--- src/rtl/sseg_pkg.sv ---
// ------------------------------------------------------------------
// sseg_pkg: glyph table, blank pattern and FSM encoding shared by the
// seven-segment encoder/decoder and the scan capture block. Rev 1.0
// ------------------------------------------------------------------
`default_nettype none

package sseg_pkg;

    typedef enum logic [1:0] {
        ST_IDLE   = 2'd0,
        ST_SETTLE = 2'd1,
        ST_HOLD   = 2'd2
    } state_t;

    // Active-low, bit0 = segment a .. bit6 = segment g; element n is hex digit n.
    localparam logic [15:0][6:0] c_GLYPHS = {
        7'h0E, 7'h06, 7'h21, 7'h46, 7'h03, 7'h08, 7'h10, 7'h00,
        7'h78, 7'h02, 7'h12, 7'h19, 7'h30, 7'h24, 7'h79, 7'h40
    };

    localparam logic [6:0] c_BLANK = 7'h7F;

    function automatic logic [6:0] hex2_7seg(input logic [3:0] hex);
        return c_GLYPHS[hex];
    endfunction

endpackage

`default_nettype wire

--- src/rtl/sseg2hex.sv ---
// ------------------------------------------------------------------
// sseg2hex: combinational decode of an active-low 7-segment pattern
// back to its hex value, flagging patterns outside the glyph table. Rev 1.0
// ------------------------------------------------------------------
`default_nettype none

module sseg2hex
    import sseg_pkg::*;
(
    input  logic [6:0] pattern_i,
    output logic [3:0] hex_o,
    output logic       legal_o
);

    always_comb begin
        hex_o   = 4'h0;
        legal_o = 1'b0;
        // The blank pattern is absent from the table, so it decodes as illegal.
        for (int i = 0; i < 16; i++) begin
            if (pattern_i == c_GLYPHS[i]) begin
                hex_o   = 4'(i);
                legal_o = 1'b1;
            end
        end
    end

endmodule

`default_nettype wire

--- src/rtl/sseg_scan_capture.sv ---
// ------------------------------------------------------------------
// sseg_scan_capture: samples a multiplexed 4-digit 7-segment display
// bus and recovers the hex value shown on each digit. Rev 1.0
// ------------------------------------------------------------------
`default_nettype none

module sseg_scan_capture
    import sseg_pkg::*;
#(
    parameter int SETTLE_CYCLES = 16
) (
    input  logic        clk_50MHz,
    input  logic        rst,
    input  logic [6:0]  sseg,
    input  logic [3:0]  anode,
    output logic [15:0] digits,
    output logic [3:0]  valid,
    output logic        frame_done,
    output logic        seg_err
);

    localparam int              c_CW     = $clog2(SETTLE_CYCLES + 1);
    localparam logic [c_CW-1:0] c_SETTLE = c_CW'(SETTLE_CYCLES);

    logic [6:0]      sseg_meta_q, sseg_sync_q;
    logic [3:0]      anode_meta_q, anode_sync_q;

    state_t          state_q, state_d;
    logic [c_CW-1:0] cnt_q, cnt_d;
    logic [3:0]      lat_anode_q, lat_anode_d;
    logic [6:0]      lat_sseg_q, lat_sseg_d;
    logic [1:0]      idx_q, idx_d;

    logic [15:0]     digits_q, digits_d;
    logic [3:0]      valid_q, valid_d;
    logic [3:0]      mask_q, mask_d;
    logic            frame_q, err_q, err_d;

    logic            w_onehot, w_changed, w_start, w_capture, w_legal;
    logic [1:0]      w_idx;
    logic [3:0]      w_hex;

    always_ff @(posedge clk_50MHz or posedge rst) begin
        if (rst) begin
            sseg_meta_q  <= '1;
            sseg_sync_q  <= '1;
            anode_meta_q <= '1;
            anode_sync_q <= '1;
        end else begin
            sseg_meta_q  <= sseg;
            sseg_sync_q  <= sseg_meta_q;
            anode_meta_q <= anode;
            anode_sync_q <= anode_meta_q;
        end
    end

    always_comb begin
        w_onehot = 1'b1;
        w_idx    = 2'd0;
        case (anode_sync_q)
            4'b1110: w_idx = 2'd0;
            4'b1101: w_idx = 2'd1;
            4'b1011: w_idx = 2'd2;
            4'b0111: w_idx = 2'd3;
            default: w_onehot = 1'b0;
        endcase
    end

    assign w_changed = (anode_sync_q != lat_anode_q) || (sseg_sync_q != lat_sseg_q);

    always_comb begin
        state_d     = state_q;
        cnt_d       = cnt_q;
        lat_anode_d = lat_anode_q;
        lat_sseg_d  = lat_sseg_q;
        idx_d       = idx_q;
        w_start     = 1'b0;

        case (state_q)
            ST_IDLE: begin
                w_start = w_onehot;
            end
            ST_SETTLE, ST_HOLD: begin
                if (w_changed) begin
                    if (w_onehot) begin
                        w_start = 1'b1;
                    end else begin
                        state_d = ST_IDLE;
                        cnt_d   = '0;
                    end
                end else if (state_q == ST_SETTLE && cnt_q != c_SETTLE) begin
                    cnt_d = cnt_q + c_CW'(1);
                end
            end
            default: begin
                state_d = ST_IDLE;
                cnt_d   = '0;
            end
        endcase

        if (w_start) begin
            state_d     = ST_SETTLE;
            cnt_d       = c_CW'(1);
            lat_anode_d = anode_sync_q;
            lat_sseg_d  = sseg_sync_q;
            idx_d       = w_idx;
        end

        // Capture on the edge where the count reaches its target, then park in HOLD.
        w_capture = (state_d == ST_SETTLE) && (cnt_d == c_SETTLE);
        if (w_capture) begin
            state_d = ST_HOLD;
        end
    end

    sseg2hex u_sseg2hex (
        .pattern_i (lat_sseg_d),
        .hex_o     (w_hex),
        .legal_o   (w_legal)
    );

    always_comb begin
        digits_d = digits_q;
        valid_d  = valid_q;
        err_d    = 1'b0;
        mask_d   = (mask_q == 4'hF) ? 4'h0 : mask_q;
        if (w_capture) begin
            if (w_legal) begin
                digits_d[4*idx_d +: 4] = w_hex;
                valid_d[idx_d]         = 1'b1;
                mask_d[idx_d]          = 1'b1;
            end else begin
                err_d = 1'b1;
            end
        end
    end

    always_ff @(posedge clk_50MHz or posedge rst) begin
        if (rst) begin
            state_q     <= ST_IDLE;
            cnt_q       <= '0;
            lat_anode_q <= '1;
            lat_sseg_q  <= '1;
            idx_q       <= 2'd0;
            digits_q    <= 16'h0000;
            valid_q     <= 4'h0;
            mask_q      <= 4'h0;
            frame_q     <= 1'b0;
            err_q       <= 1'b0;
        end else begin
            state_q     <= state_d;
            cnt_q       <= cnt_d;
            lat_anode_q <= lat_anode_d;
            lat_sseg_q  <= lat_sseg_d;
            idx_q       <= idx_d;
            digits_q    <= digits_d;
            valid_q     <= valid_d;
            mask_q      <= mask_d;
            frame_q     <= (mask_q == 4'hF);
            err_q       <= err_d;
        end
    end

    assign digits     = digits_q;
    assign valid      = valid_q;
    assign frame_done = frame_q;
    assign seg_err    = err_q;

endmodule

`default_nettype wire

--- config.mk ---
export PLATFORM = asap7
export DESIGN_NAME = sseg_scan_capture
export DESIGN_NICKNAME = d
export VERILOG_FILES = /design/src/rtl/sseg_pkg.sv /design/src/rtl/sseg2hex.sv /design/src/rtl/sseg_scan_capture.sv
export SDC_FILE = /design/constraint.sdc
export NUM_CORES = 1
export LEC_CHECK = 0
export ABC_AREA = 1
export ABC_CLOCK_PERIOD_IN_PS = 2040
export BUFFER_PORTS_ARGS = -buffer_cell BUFx2_ASAP7_75t_R
export CAP_MARGIN = 25
export CORE_MARGIN = 1
export CORE_UTILIZATION = 45
export CORNER = WC
export DETAILED_ROUTE_END_ITERATION = 7
export GPL_TIMING_DRIVEN = 0
export PLACE_DENSITY = 0.68
export RECOVER_POWER = 100
export SLEW_MARGIN = 20
export SYNTH_ARGS = -nofsm -noshare
export SYNTH_HDL_FRONTEND = slang
export SYNTH_SLANG_ARGS = --single-unit
--- constraint.sdc ---
# times in ps, capacitances in fF
create_clock -name clk_50MHz -period 2040 [get_ports clk_50MHz]
set_input_delay 204 -clock clk_50MHz [delete_from_list [all_inputs] [get_ports clk_50MHz]]
set_output_delay 204 -clock clk_50MHz [all_outputs]
set_load 0.5 [all_outputs]
**Word-level counts from Yosys, hierarchy flattened**

Index checks and enable logic that the tools add are counted.

- $add $sub $neg: 2
- Multipliers: 0
- Div/mod/pow operators: 0
- Magnitude comparators: 2
- Equal/unequal tests: 27
- Shifts and indexed selects: 2
- Muxes and demuxes: 56
- Bitwise logic cells: 2
- Reduce and logical (&&, ||, !) cells: 9

Operators by type and width:

| cell | count |
|---|---|
| 4-bit two-way mux | 11 |
| 4-bit negation with 34-bit output | 1 |
| 4-bit by 34-bit variable shift with 16-bit output (first input constant) | 1 |
| 4-bit by 34-bit indexed part select with 16-bit output | 1 |
| 7-bit == test (second input constant) | 4 |
| 1-bit two-way mux | 23 |
| 7-bit by 5-bit == test with 1-bit output (second input constant) | 3 |
| 7-bit by 6-bit == test with 1-bit output (second input constant) | 3 |
| 5-bit two-way mux | 4 |
| 16-bit bitwise mux | 1 |
| 4-bit == test (second input constant) | 4 |
| 7-bit by 2-bit == test with 1-bit output (second input constant) | 2 |
| 7-bit by 4-bit == test with 1-bit output (second input constant) | 2 |
| 2-bit two-way mux | 7 |
| 3-bit two-way mux | 4 |
| 5-bit one-hot mux with 2 select lines | 1 |
| 4-bit bitwise OR | 2 |
| 7-bit by 3-bit == test with 1-bit output (second input constant) | 1 |
| 7-bit zero test | 1 |
| 7-bit two-way mux | 1 |
| 7-bit != test | 1 |
| 2-bit one-hot mux with 3 select lines | 1 |
| 5-bit by 1-bit adder with 5-bit output (second input constant) | 1 |
| 5-bit == test (second input constant) | 1 |
| 16 further kinds | 19 |

- Bits in registers: 68
- Latch bits: 0
- RAM bits: 0
- ROM bits: 0
- Input bits: 13
- Output and inout port bits: 22
- Logic and storage cells: 114
- Memories: 0

**Depth between registers and ports, before layout**

Gate-level depths: netlist of run 1.

- Word-level depth: 26
- Mapped depth: 19
- Depth with buffers taken out: 17

**By module**

A second synthesis of run 1 with hierarchy kept.

- Cells, all modules: 431
- Area total of the unflattened synthesis: 61.863 sq um

By module, submodules not included:

| module | times used | cells an instance | area an instance (sq um) | sequential area each (sq um) |
|---|---|---|---|---|
| sseg_scan_capture | 1 | 352 | 54.354 | 25.777 |
| sseg2hex | 1 | 79 | 7.509 | 0.000 |

**Least setup slack after synthesis of run 1**

No wires, ideal clock.

- Path type: reg2reg
- From: register anode_sync_q[2]
- To: register digits_q[7] (netlist: digits[7])
- Setup time: 35.9 ps
- Arrival: 713.8 ps
- Required time: 2004.1 ps
- Slack: 1290.3 ps
- Cell stages (with the launch flop): 19
- Buffers on the path: 3
- Period minus slack after synthesis: 749.7 ps
- Cell sequence: DFFASRHQNx1 > INVx2 > NAND2x2 > AO21x1 > OA21x2 > BUFx6f > AOI21x1 > BUFx6f > NAND2x1 > NAND2x1 > NOR3x1 > NAND2x1 > NAND2x2 > INVx1 > NAND3x1 > OAI21x1 > BUFx6f > OAI21x1 > NAND2x2

- Word-level cells in the longest chain between the ends: 25
- Elaborated cells on any way between the ends: 77
- Classes of those cells: add/sub (1); eq/ne (22); shift (2); mux (47); reduce/logical (5)

Ends and longest elaborated chain:

| what | line | RTL |
|---|---|---|
| start: declaration | sseg_scan_capture.sv:26 | `logic [3:0] anode_meta_q, anode_sync_q;` |
| start signal: assignment | sseg_scan_capture.sv:53 | `anode_sync_q <= anode_meta_q;` |
| 4-bit by 3-bit == test with 1-bit output / 4-bit == test (equally long branches) | sseg_scan_capture.sv:60 | `case (anode_sync_q)` |
| 4-bit OR reduction (no line) | - |  |
| 1-bit two-way mux | sseg_scan_capture.sv:60 |  |
| 1-bit two-way mux | sseg_scan_capture.sv:85 | `if (w_onehot) begin` |
| 1-bit two-way mux | sseg_scan_capture.sv:84 | `if (w_changed) begin` |
| 1-bit one-hot mux with 2 select lines | sseg_scan_capture.sv:79 | `case (state_q)` |
| 7-bit two-way mux | sseg_scan_capture.sv:101 | `if (w_start) begin` |
| 7-bit == test | sseg2hex.sv:20 | `if (pattern_i == c_GLYPHS[i]) begin` |
| 1-bit two-way mux | sseg2hex.sv:20 |  |
| 2-bit two-way mux / 1-bit two-way mux (equally long branches) (2 in a row) | sseg2hex.sv:20 |  |
| 3-bit two-way mux / 1-bit two-way mux (equally long branches) (4 in a row) | sseg2hex.sv:20 |  |
| 4-bit two-way mux / 1-bit two-way mux (equally long branches) (8 in a row) | sseg2hex.sv:20 |  |
| 4-bit by 34-bit indexed part select with 16-bit output / 1-bit two-way mux (equally long branches) | sseg_scan_capture.sv:129, sseg2hex.sv:20 |  |
| 16-bit bitwise mux / 2-bit AND reduction (equally long branches) | - |  |
| end signal: assignment | sseg_scan_capture.sv:156 | `digits_q <= digits_d;` |
| end: declaration | sseg_scan_capture.sv:34 | `logic [15:0] digits_q, digits_d;` |

Several ways; a longest one is shown, not always the timed one.
A chain may end at the register's enable or synchronous reset.

**Worst setup path in the final report of run 1**

- From: register anode_sync_q[2]
- To: register digits_q[10] (netlist: digits[10])

Same word-level chain as after synthesis.

==> flow_metrics.env, run 1 <==
export IMPL_portBuffers=34
export IMPL_ys_seq_elements=68
export IMPL_nets=546
export IMPL_diodes=0
export IMPL_hold_path_class="reg2reg"
export IMPL_cap_violations=0
export IMPL_grt_pass1_vias=3575
export IMPL_arrival_ps=1008
export IMPL_hold_path_endpoint="anode_sync_q[0]"
export IMPL_grtUsageTotal_pct=7.09
export IMPL_drive_gt1_share_pct=20.5
export IMPL_io_pins=35
export IMPL_max_stage_delay_ps=121
export IMPL_cp_start_kind="flop"
export IMPL_p_leak_nw=637
export IMPL_synth_fa_ha_area_share_pct=0
export IMPL_drtPass1Iterations=3
export IMPL_period_share_pct=46.3
export IMPL_drt_iter0_drc=52
export IMPL_post_route_min_period_ps=945
export IMPL_drt_total_wl_microns=961
export IMPL_fmax_ghz=1.06
export IMPL_synth_cells=419
export IMPL_worstPathRequired_ps=2102
export IMPL_routedWlPerCell_microns=1.55
export IMPL_regToRegEndpoint="digits[10]"
export IMPL_maxSlewViolCount=0
export IMPL_ant_nets=0
export IMPL_r2r_slack_ps=1095
export IMPL_gp_congestion=0.510
export IMPL_num_vias=3622
export IMPL_place_hpwl_microns=753
export IMPL_synthesis_area_sq_um=59.8
export IMPL_setup_tns_ps=0
export IMPL_die_w_microns=13.5
export IMPL_power_density_nw_per_um2=1010
export IMPL_viasPerCell=5.83
export IMPL_post_cts_setup_buffers=0
export IMPL_cts_hold_buf=0
export IMPL_rsz0062_at_grt="false"
export IMPL_tightest_slew_ps=245
export IMPL_worstPathMaxFanout=10
export IMPL_clk_latency_ps=91
export IMPL_cts_max_level=3
export IMPL_root_buffer="BUFx4"
export IMPL_grt_max_degree=28
export IMPL_worst_path_most_repeated_cell="NAND2x1"
export IMPL_cts_tree="built"
export IMPL_relSlewSlack_pct=23.4
export IMPL_peakVddDrop_mv=0.319
export IMPL_syn_avg_cell_area_sq_um=0.143
export IMPL_dieArea_sq_um=183
export IMPL_grt_pass1_wl_microns=1640
export IMPL_holdPathStages=1
export IMPL_mostFrequentLayoutCell="NAND2x1"
export IMPL_cts_buffers=9
export IMPL_clk_pin_slew_ps=32
export IMPL_rows=42
export IMPL_synth_simple_area_share_pct=33.1
export IMPL_seq_area_frac_synth_pct=43.1
export IMPL_synth_xor_area_share_pct=3.05
export IMPL_r2r_cells=19
export IMPL_hold_start="anode_meta_q[0]"
export IMPL_start_util_pct=46.1
export IMPL_clock_sinks=68
export IMPL_r2r_start="anode_sync_q[2]"
export IMPL_fin_worst_skew_ps=6.32
export IMPL_hold_viol_final=0
export IMPL_crit_chain="INVx1 > NAND2x2 > NAND3x1 > OA21x2 > BUFx2 > AOI21x1 > BUFx2 > NAND2x1 > NAND2x1 > NAND2x1 > NOR2x1 > NAND2x1 > NAND2x1 > NOR2x1 > NAND2x1 > OAI21x1 > BUFx2 > OAI21x1 > NAND2x2"
export IMPL_ctsResizeCount=0
export IMPL_final_cell_mix="78 x NAND2x1, 77 x INVx1, 68 x DFFASRHQNx1, 68 x TIEHIx1, 46 x BUFx2"
export IMPL_areaGrowthSynthToFinish_pct=15.1
export IMPL_synth_compound_area_share_pct=13.0
export IMPL_end_kind="flop"
export IMPL_clk_path_buf_depth=2
export IMPL_yosys_warnings=1
export IMPL_critPathKind="reg2reg"
export IMPL_status="completed"
export IMPL_p_total_mw=0.0697
export IMPL_die_h_microns=13.5
export IMPL_core_area_sq_um=130
export IMPL_grt_overflow_total=0
export IMPL_slowest_stage="DFFASRHQNx1"
export IMPL_synth_comb_area_leader="simple AND/OR/NAND/NOR gates"
export IMPL_drc_errors=0
export IMPL_ys_types=32
export IMPL_setup_viol=0
==> cell type report <==
| type | instances | area [sq um] |
|---|---|---|
| repair buffers | 36 | 2.62 |
| clock buffers | 12 | 1.37 |
| flip-flops and latches | 68 | 25.8 |
| multi-input cells | 260 | 29.1 |
| fillers | 689 | 61.0 |
| well taps | 84 | 2.45 |
| tie cells | 68 | 2.97 |
| clock inverters | 3 | 0.248 |
| inverters | 79 | 3.48 |
| plain buffers | 11 | 0.860 |
==> power breakdown <==
group,switching [mW],internal (mW)
Clock,0.0108,0.0100
Sequential,0.00202,0.0236
Combinational,0.0153,0.00742
==> cells by family after synthesis <==
kind of cell | after synthesis
buf+inv | 90
other cells | 1
compound gates | 67
simple gates | 182
xor+xnor | 11
flops | 68
==> registers in the layout, indices dropped and copies added, names as in the netlist <==
signal	flops
cnt_q	5
seg_err	1
lat_sseg_q	7
frame_done	1
idx_q	2
digits	16
lat_anode_q	4
state_q	2
anode_meta_q	4
mask_q	4
anode_sync_q	4
sseg_sync_q	7
valid	4
sseg_meta_q	7
==> layer usage <==
layer  vias to the layer above  wire length, microns  GRT usage, %
M1                        1435                     -             -
M2                        2009                   383          15.9
M3                         149                   485          14.5
M4                          29                    73          2.36
M5                           0                    19          1.82
M6                           0                     0             0
M7                           -                     0             0
==> cells in the mapped netlist <==
library cell / count / area share (%)
AO211x2: 1 / 0.39
AOI22x1: 2 / 0.49
NOR3x2: 1 / 0.49
AND2x2: 9 / 1.3
XOR2x2: 3 / 0.80
INVx1: 76 / 5.6
BUFx3: 1 / 0.15
AOI21x1: 10 / 2.0
BUFx6f: 3 / 0.73
OA211x2: 1 / 0.20
NAND2x2: 27 / 6.6
NAND3x1: 20 / 5.4
XNOR2x1: 4 / 1.2
DFFASRHQNx1: 68 / 43
OR2x2: 1 / 0.15
OAI21x1: 43 / 8.4
NAND2x1: 74 / 11
AO21x1: 7 / 1.0
AND3x1: 7 / 1.0
BUFx4f: 1 / 0.20
BUFx2: 5 / 0.61
INVx2: 3 / 0.29
AND5x1: 1 / 0.20
NOR2x1: 32 / 4.7
NOR3x1: 6 / 1.6
OA21x2: 2 / 0.34
AND4x1: 2 / 0.34
AO32x1: 1 / 0.20
NOR2x2: 2 / 0.49
XNOR2x2: 4 / 1.1
TIEHIx1: 1 / 0.073
BUFx5: 1 / 0.20
==> through the flow <==
stage	worst slack [ps]	instance area, sq um	hold slack (ps)	instances	utilization (%)
6_report	1095	68.8	64.0	621	53.0
5_1_grt	1044	68.8	67.3	621	53.0
4_1_cts	1213	70.0	63.6	621	53.9
3_5_place_dp	1217	68.3	67.6	606	52.6
3_3_place_gp	1188	67.7	67.4	604	52.1
2_1_floorplan	1290	62.7	67.2	486	-
==> worst max-delay path, delay by kind of cell, from the launching register on <==
kind	cells	cell delay, ps
and+or+nand+nor	11	344
buffers and inverters	4	258
AOI/OAI and AO/OA	4	187
DFF	1	121
==> worst max-delay path by stage <==
stage	start	endpoint	slack, ps
after global routing	anode_sync_q[2]	digits[8]	1044
after detailed placement	anode_sync_q[2]	digits[8]	1217
final	anode_sync_q[2]	digits[10]	1095
after CTS	anode_sync_q[3]	valid[3]	1213
after floorplan	anode_sync_q[2]	digits[7]	1290
after global placement	rst	lat_anode_q[3]	1188
Note: power is estimated with default switching activity, not from simulation.
==> run 2: changes to the inputs <==
--- a/config.mk
+++ b/config.mk
@@ -6,7 +6,7 @@
 export NUM_CORES = 1
 export LEC_CHECK = 0
 export ABC_AREA = 1
-export ABC_CLOCK_PERIOD_IN_PS = 2040
+export ABC_CLOCK_PERIOD_IN_PS = 910
 export BUFFER_PORTS_ARGS = -buffer_cell BUFx2_ASAP7_75t_R
 export CAP_MARGIN = 25
 export CORE_MARGIN = 1
==> constraint.sdc (replaced) <==
# times in ps, capacitances in fF
create_clock -name clk_50MHz -period 910 [get_ports clk_50MHz]
set_input_delay 91 -clock clk_50MHz [delete_from_list [all_inputs] [get_ports clk_50MHz]]
set_output_delay 91 -clock clk_50MHz [all_outputs]
set_load 0.5 [all_outputs]
==> flow_metrics.env, run 2 (synthesis gave the netlist of run 1 again) <==
export IMPL_status="completed"
export IMPL_routedWlPerCell_microns=1.53
export IMPL_die_h_microns=13.5
export IMPL_final_cell_mix="78 x NAND2x1, 77 x INVx1, 68 x DFFASRHQNx1, 68 x TIEHIx1, 53 x BUFx2"
export IMPL_wl_m2_microns=381
export IMPL_hold_viol_final=0
export IMPL_setup_tns_ps=0
export IMPL_period_share_pct=92.4
export IMPL_place_ws_ps=87.2
export IMPL_dr_wl_m3_microns=489
export IMPL_nets=557
export IMPL_dieArea_sq_um=183
export IMPL_clk_pin_slew_ps=34
export IMPL_drive_gt1_share_pct=22.3
export IMPL_crit_chain="INVx1 > NAND2x2 > NAND3x1 > OA21x2 > BUFx6f > AOI21x1 > BUFx6f > NAND2x1 > NAND2x1 > NAND2x1 > NOR2x2 > NAND2x1 > NAND2x1 > NOR2x1 > NAND2x1 > OAI21x1 > BUFx6f > OAI21x1 > NAND2x2"
export IMPL_rows=42
export IMPL_num_vias=3669
export IMPL_setup_viol=0
export IMPL_peakVddDrop_mv=0.711
export IMPL_slowest_stage="DFFASRHQNx1"
export IMPL_m4WireLength_microns=71
export IMPL_diodes=0
export IMPL_fmax_ghz=1.19
export IMPL_post_cts_setup_buffers=0
export IMPL_p_total_mw=0.157
export IMPL_arrival_ps=903
export IMPL_ctsResizeCount=0
export IMPL_end_kind="flop"
export IMPL_relSlewSlack_pct=23.3
export IMPL_clk_path_buf_depth=2
export IMPL_place_hpwl_microns=753
export IMPL_cts_buffers=9
export IMPL_drt_total_wl_microns=964
export IMPL_worst_path_most_repeated_cell="NAND2x1"
export IMPL_start_util_pct=46.1
export IMPL_cp_start_kind="flop"
export IMPL_gp_congestion=0.510
export IMPL_fin_worst_skew_ps=6.37
export IMPL_routed_top_layer="M5"
export IMPL_worstPathRequired_ps=972
export IMPL_critical_path_top_delay_family="simple AND/OR/NAND/NOR gates"
export IMPL_mostFrequentLayoutCell="NAND2x1"
export IMPL_cts_hold_buf=11
export IMPL_grt_pass1_vias=3621
export IMPL_rsz0062_at_grt="false"
export IMPL_cts_max_level=3
export IMPL_critPathKind="reg2reg"
export IMPL_die_w_microns=13.5
export IMPL_final_core_util_pct=53.9
export IMPL_drt_iter0_drc=35
export IMPL_ant_nets=0
export IMPL_grt_pass1_wl_microns=1650
export IMPL_max_stage_delay_ps=121
export IMPL_fin_area_sq_um=70.0
export IMPL_largest_register_ffs=16
export IMPL_crit_buf_inv=4
export IMPL_maxSlewViolCount=0
export IMPL_viasPerCell=5.81
export IMPL_portBuffers=34
export IMPL_clock_sinks=68
export IMPL_root_buffer="BUFx4"
export IMPL_grt_overflow_total=0
export IMPL_clk_latency_ps=91
export IMPL_postPlaceCellArea_sq_um=68.3
export IMPL_finalWorstSetupSlack_ps=69.0
export IMPL_post_route_min_period_ps=841
export IMPL_worstPathMaxFanout=10
export IMPL_tightest_slew_ps=245
export IMPL_drtPass1Iterations=3
export IMPL_power_density_nw_per_um2=2240
export IMPL_cap_violations=0
export IMPL_areaGrowthSynthToFinish_pct=17.0
export IMPL_p_leak_nw=660
export IMPL_cts_tree="built"
export IMPL_core_area_sq_um=130
export IMPL_io_pins=35
export IMPL_grt_max_degree=28
export IMPL_hold_path_class="in2reg"
export IMPL_drc_errors=0
export IMPL_grtUsageTotal_pct=7.13
-- run 2: final timing paths --
kind,from,end,slack (ps),cells after the start
min in group asynchronous,rst,valid[1],57,2
max in group asynchronous,rst,lat_anode_q[3],585,3
min reg2reg,anode_meta_q[0],anode_sync_q[0],64,1
max reg2reg,anode_sync_q[2],digits[10],69,19
min,sseg[0],sseg_meta_q[0],22,2
max,anode_sync_q[2],digits[10],69,19
-- run 2: through the flow --
stage,cells,hold slack (ps)
6_report,632,21.6
5_1_grt,632,14.4
4_1_cts,632,10.9
3_5_place_dp,606,67.6
3_3_place_gp,604,67.4
2_1_floorplan,486,67.2
-- run 2: report_power, final --
part	internal, mW	total (mW)	switching, mW	leakage [nW]
clock	0.0224	0.0466	0.0242	27.2
sequential	0.0529	0.0576	0.00453	145
combinational	0.0174	0.0525	0.0346	487
total	0.0927	0.157	0.0633	660
-- run 2: metal layers --
metal,GRT usage (%),vias up
M5,1.92,0
M2,15.9,2049
M7,0,-
M3,14.6,134
M4,2.38,29
M1,-,1457
M6,0,0
-- run 2: final cells by class --
cell class / count / area, sq um
clock buffer: 12 / 1.37
sequential: 68 / 25.8
clock inverter: 3 / 0.248
buffer: 11 / 1.12
multi-input combinational: 260 / 29.1
inverter: 79 / 3.48
tap: 84 / 2.45
fill: 691 / 59.9
timing repair buffer: 47 / 3.43
tie: 68 / 2.97
-- run 2: worst register-to-register path, stage delays in order, from the launching register on --
cell	delay [ps]
DFFASRHQNx1	121
INVx1	45
NAND2x2	22
NAND3x1	28
OA21x2	40
BUFx6f	31
AOI21x1	48
BUFx6f	59
NAND2x1	25
NAND2x1	27
NAND2x1	45
NOR2x2	44
NAND2x1	44
NAND2x1	22
NOR2x1	26
NAND2x1	19
OAI21x1	61
BUFx6f	58
OAI21x1	25
NAND2x2	22
==> run 3: changes to the inputs <==
--- a/config.mk
+++ b/config.mk
@@ -14,7 +14,6 @@
 export CORNER = WC
 export DETAILED_ROUTE_END_ITERATION = 7
 export GPL_TIMING_DRIVEN = 0
-export PLACE_DENSITY = 0.68
 export RECOVER_POWER = 100
 export SLEW_MARGIN = 20
 export SYNTH_ARGS = -nofsm -noshare
==> flow_metrics.env, run 3 (synthesis gave the netlist of run 1 again) <==
export IMPL_clk_latency_ps=93
export IMPL_fmax_ghz=1.19
export IMPL_cts_max_level=3
export IMPL_critPathKind="reg2reg"
export IMPL_seqCellArea_sq_um=25.8
export IMPL_fillCellCount=736
export IMPL_final_core_util_pct=54.0
export IMPL_rows=42
export IMPL_clk_path_buf_depth=2
export IMPL_portBuffers=34
export IMPL_dieArea_sq_um=183
export IMPL_grt_max_degree=28
export IMPL_drtPass1Iterations=3
export IMPL_routedWlPerCell_microns=1.55
export IMPL_root_buffer="BUFx4"
export IMPL_p_switching_mw=0.0665
export IMPL_wl_m2_microns=419
export IMPL_grtUsageTotal_pct=7.18
export IMPL_power_frac_clock_pct=30.4
export IMPL_die_h_microns=13.5
export IMPL_worstPathRequired_ps=975
export IMPL_io_pins=35
export IMPL_status="completed"
export IMPL_fin_cells=633
export IMPL_drt_iter0_drc=51
export IMPL_timing_hold_ws_ps=18.7
export IMPL_pwr_share_seq_pct=36.4
export IMPL_drive_gt1_share_pct=22.6
export IMPL_cap_violations=0
export IMPL_die_w_microns=13.5
export IMPL_cp_start_kind="flop"
export IMPL_cts_buffers=9
export IMPL_nets=557
export IMPL_dr_wl_m3_microns=485
export IMPL_drc_errors=0
export IMPL_multi_input_area_sq_um=29.2
export IMPL_drt_total_wl_microns=982
export IMPL_peakVddDrop_mv=0.782
export IMPL_hold_viol_final=0
export IMPL_setup_viol=0
export IMPL_fin_worst_skew_ps=6.97
export IMPL_relSlewSlack_pct=5.80
export IMPL_place_hpwl_microns=762
export IMPL_clk_pin_slew_ps=37
export IMPL_worstPathMaxFanout=10
export IMPL_areaGrowthSynthToFinish_pct=17.2
export IMPL_ctsResizeCount=0
export IMPL_p_leak_nw=662
export IMPL_gp_congestion=0.514
export IMPL_place_ws_ps=81.1
export IMPL_rsz0062_at_grt="false"
export IMPL_largest_register_ffs=16
export IMPL_maxSlewViolCount=0
export IMPL_end_kind="flop"
export IMPL_swShare_pct=42.1
export IMPL_grt_pass1_vias=3530
export IMPL_finalWorstSetupSlack_ps=68.6
export IMPL_grt_pass1_wl_microns=1660
export IMPL_core_area_sq_um=130
export IMPL_hold_path_class="in2reg"
export IMPL_diodes=0
export IMPL_m4WireLength_microns=49
export IMPL_setup_tns_ps=0
export IMPL_combPwrFrac_pct=33.2
export IMPL_viasPerCell=5.73
export IMPL_tightest_slew_ps=301
export IMPL_grt_overflow_total=0
export IMPL_placed_cells=606
export IMPL_power_density_nw_per_um2=2260
export IMPL_start_util_pct=46.1
export IMPL_final_cell_mix="77 x INVx1, 77 x NAND2x1, 68 x DFFASRHQNx1, 68 x TIEHIx1, 52 x BUFx2"
export IMPL_ant_nets=0
export IMPL_period_share_pct=92.5
export IMPL_num_vias=3625
export IMPL_clock_sinks=68
export IMPL_arrival_ps=906
export IMPL_p_int_mw=0.0909
export IMPL_post_route_min_period_ps=841
export IMPL_cts_tree="built"
[run 3: changes by cell type in the layout (fill, tap and decap cells not counted), sizes merged]
cell and delta:
INV +3, BUF -2
[run 3: metrics by stage]
stage	power [mW]	instance area [sq um]
after detailed placement	0.112	68.3
after global placement	0.111	67.7
after floorplan	0.106	62.7
after global routing	0.165	70.1
after CTS	0.161	70.8
final	0.158	70.1
[run 3: power by group through the flow]
stage | Clock, mW | Sequential (mW) | Combinational (mW)
final | 0.0480 | 0.0575 | 0.0525
after detailed placement | 0 | 0.0590 | 0.0534
after floorplan | 0 | 0.0585 | 0.0472
after global routing | 0.0512 | 0.0579 | 0.0557
after global placement | 0 | 0.0590 | 0.0523
after CTS | 0.0495 | 0.0576 | 0.0541
[run 3: per-layer routing]
metal,vias up,global-route usage [%],share of wire [%]
M4,29,2.65,5.0
M3,95,13.9,49
M1,1457,-,-
M7,-,0,0
M2,2044,16.7,43
M6,0,0,0
M5,0,2.12,2.9
[run 3: layout make-up]
type / count / share of cell area [%]
Tie cell: 68 / 4.24
Multi-Input combinational cell: 260 / 41.6
Timing Repair Buffer: 47 / 4.89
Sequential cell: 68 / 36.8
Buffer: 11 / 1.60
Tap cell: 84 / 3.49
Inverter: 79 / 4.97
Clock buffer: 10 / 1.60
Clock inverter: 6 / 0.811
[run 3: worst paths after layout]
path                                  from  slack, ps              end  depth (start not counted)
setup / recovery           anode_sync_q[3]         69        digits[8]                         18
max in group asynchronous              rst        561  anode_sync_q[3]                          3
min in group asynchronous              rst         72         valid[2]                          2
hold reg to reg             sseg_meta_q[6]         64   sseg_sync_q[6]                          1
hold / removal                     sseg[1]         19   sseg_meta_q[1]                          2
setup reg to reg           anode_sync_q[3]         69        digits[8]                         18
[run 3: what timing repair did]
action	4_1_cts	5_1_grt
endpoints found under the hold margin	11	0
setup buffers	0	0
hold buffers	11	0
endpoints found under the setup margin	0	0
[run 3: critical path, stage by stage (launching register included)]
cell and delay [ps]:
DFFASRHQNx1 124, INVx1 44, NAND2x2 22, AO21x1 35
OA21x2 39, BUFx6f 34, AOI21x1 73, BUFx6f 64
NAND2x1 19, NAND2x1 31, NOR3x1 49, NAND2x1 38
NAND2x1 19, NOR2x1 28, NAND2x1 19, OAI21x1 63
BUFx6f 58, OAI21x1 24, NAND2x2 22
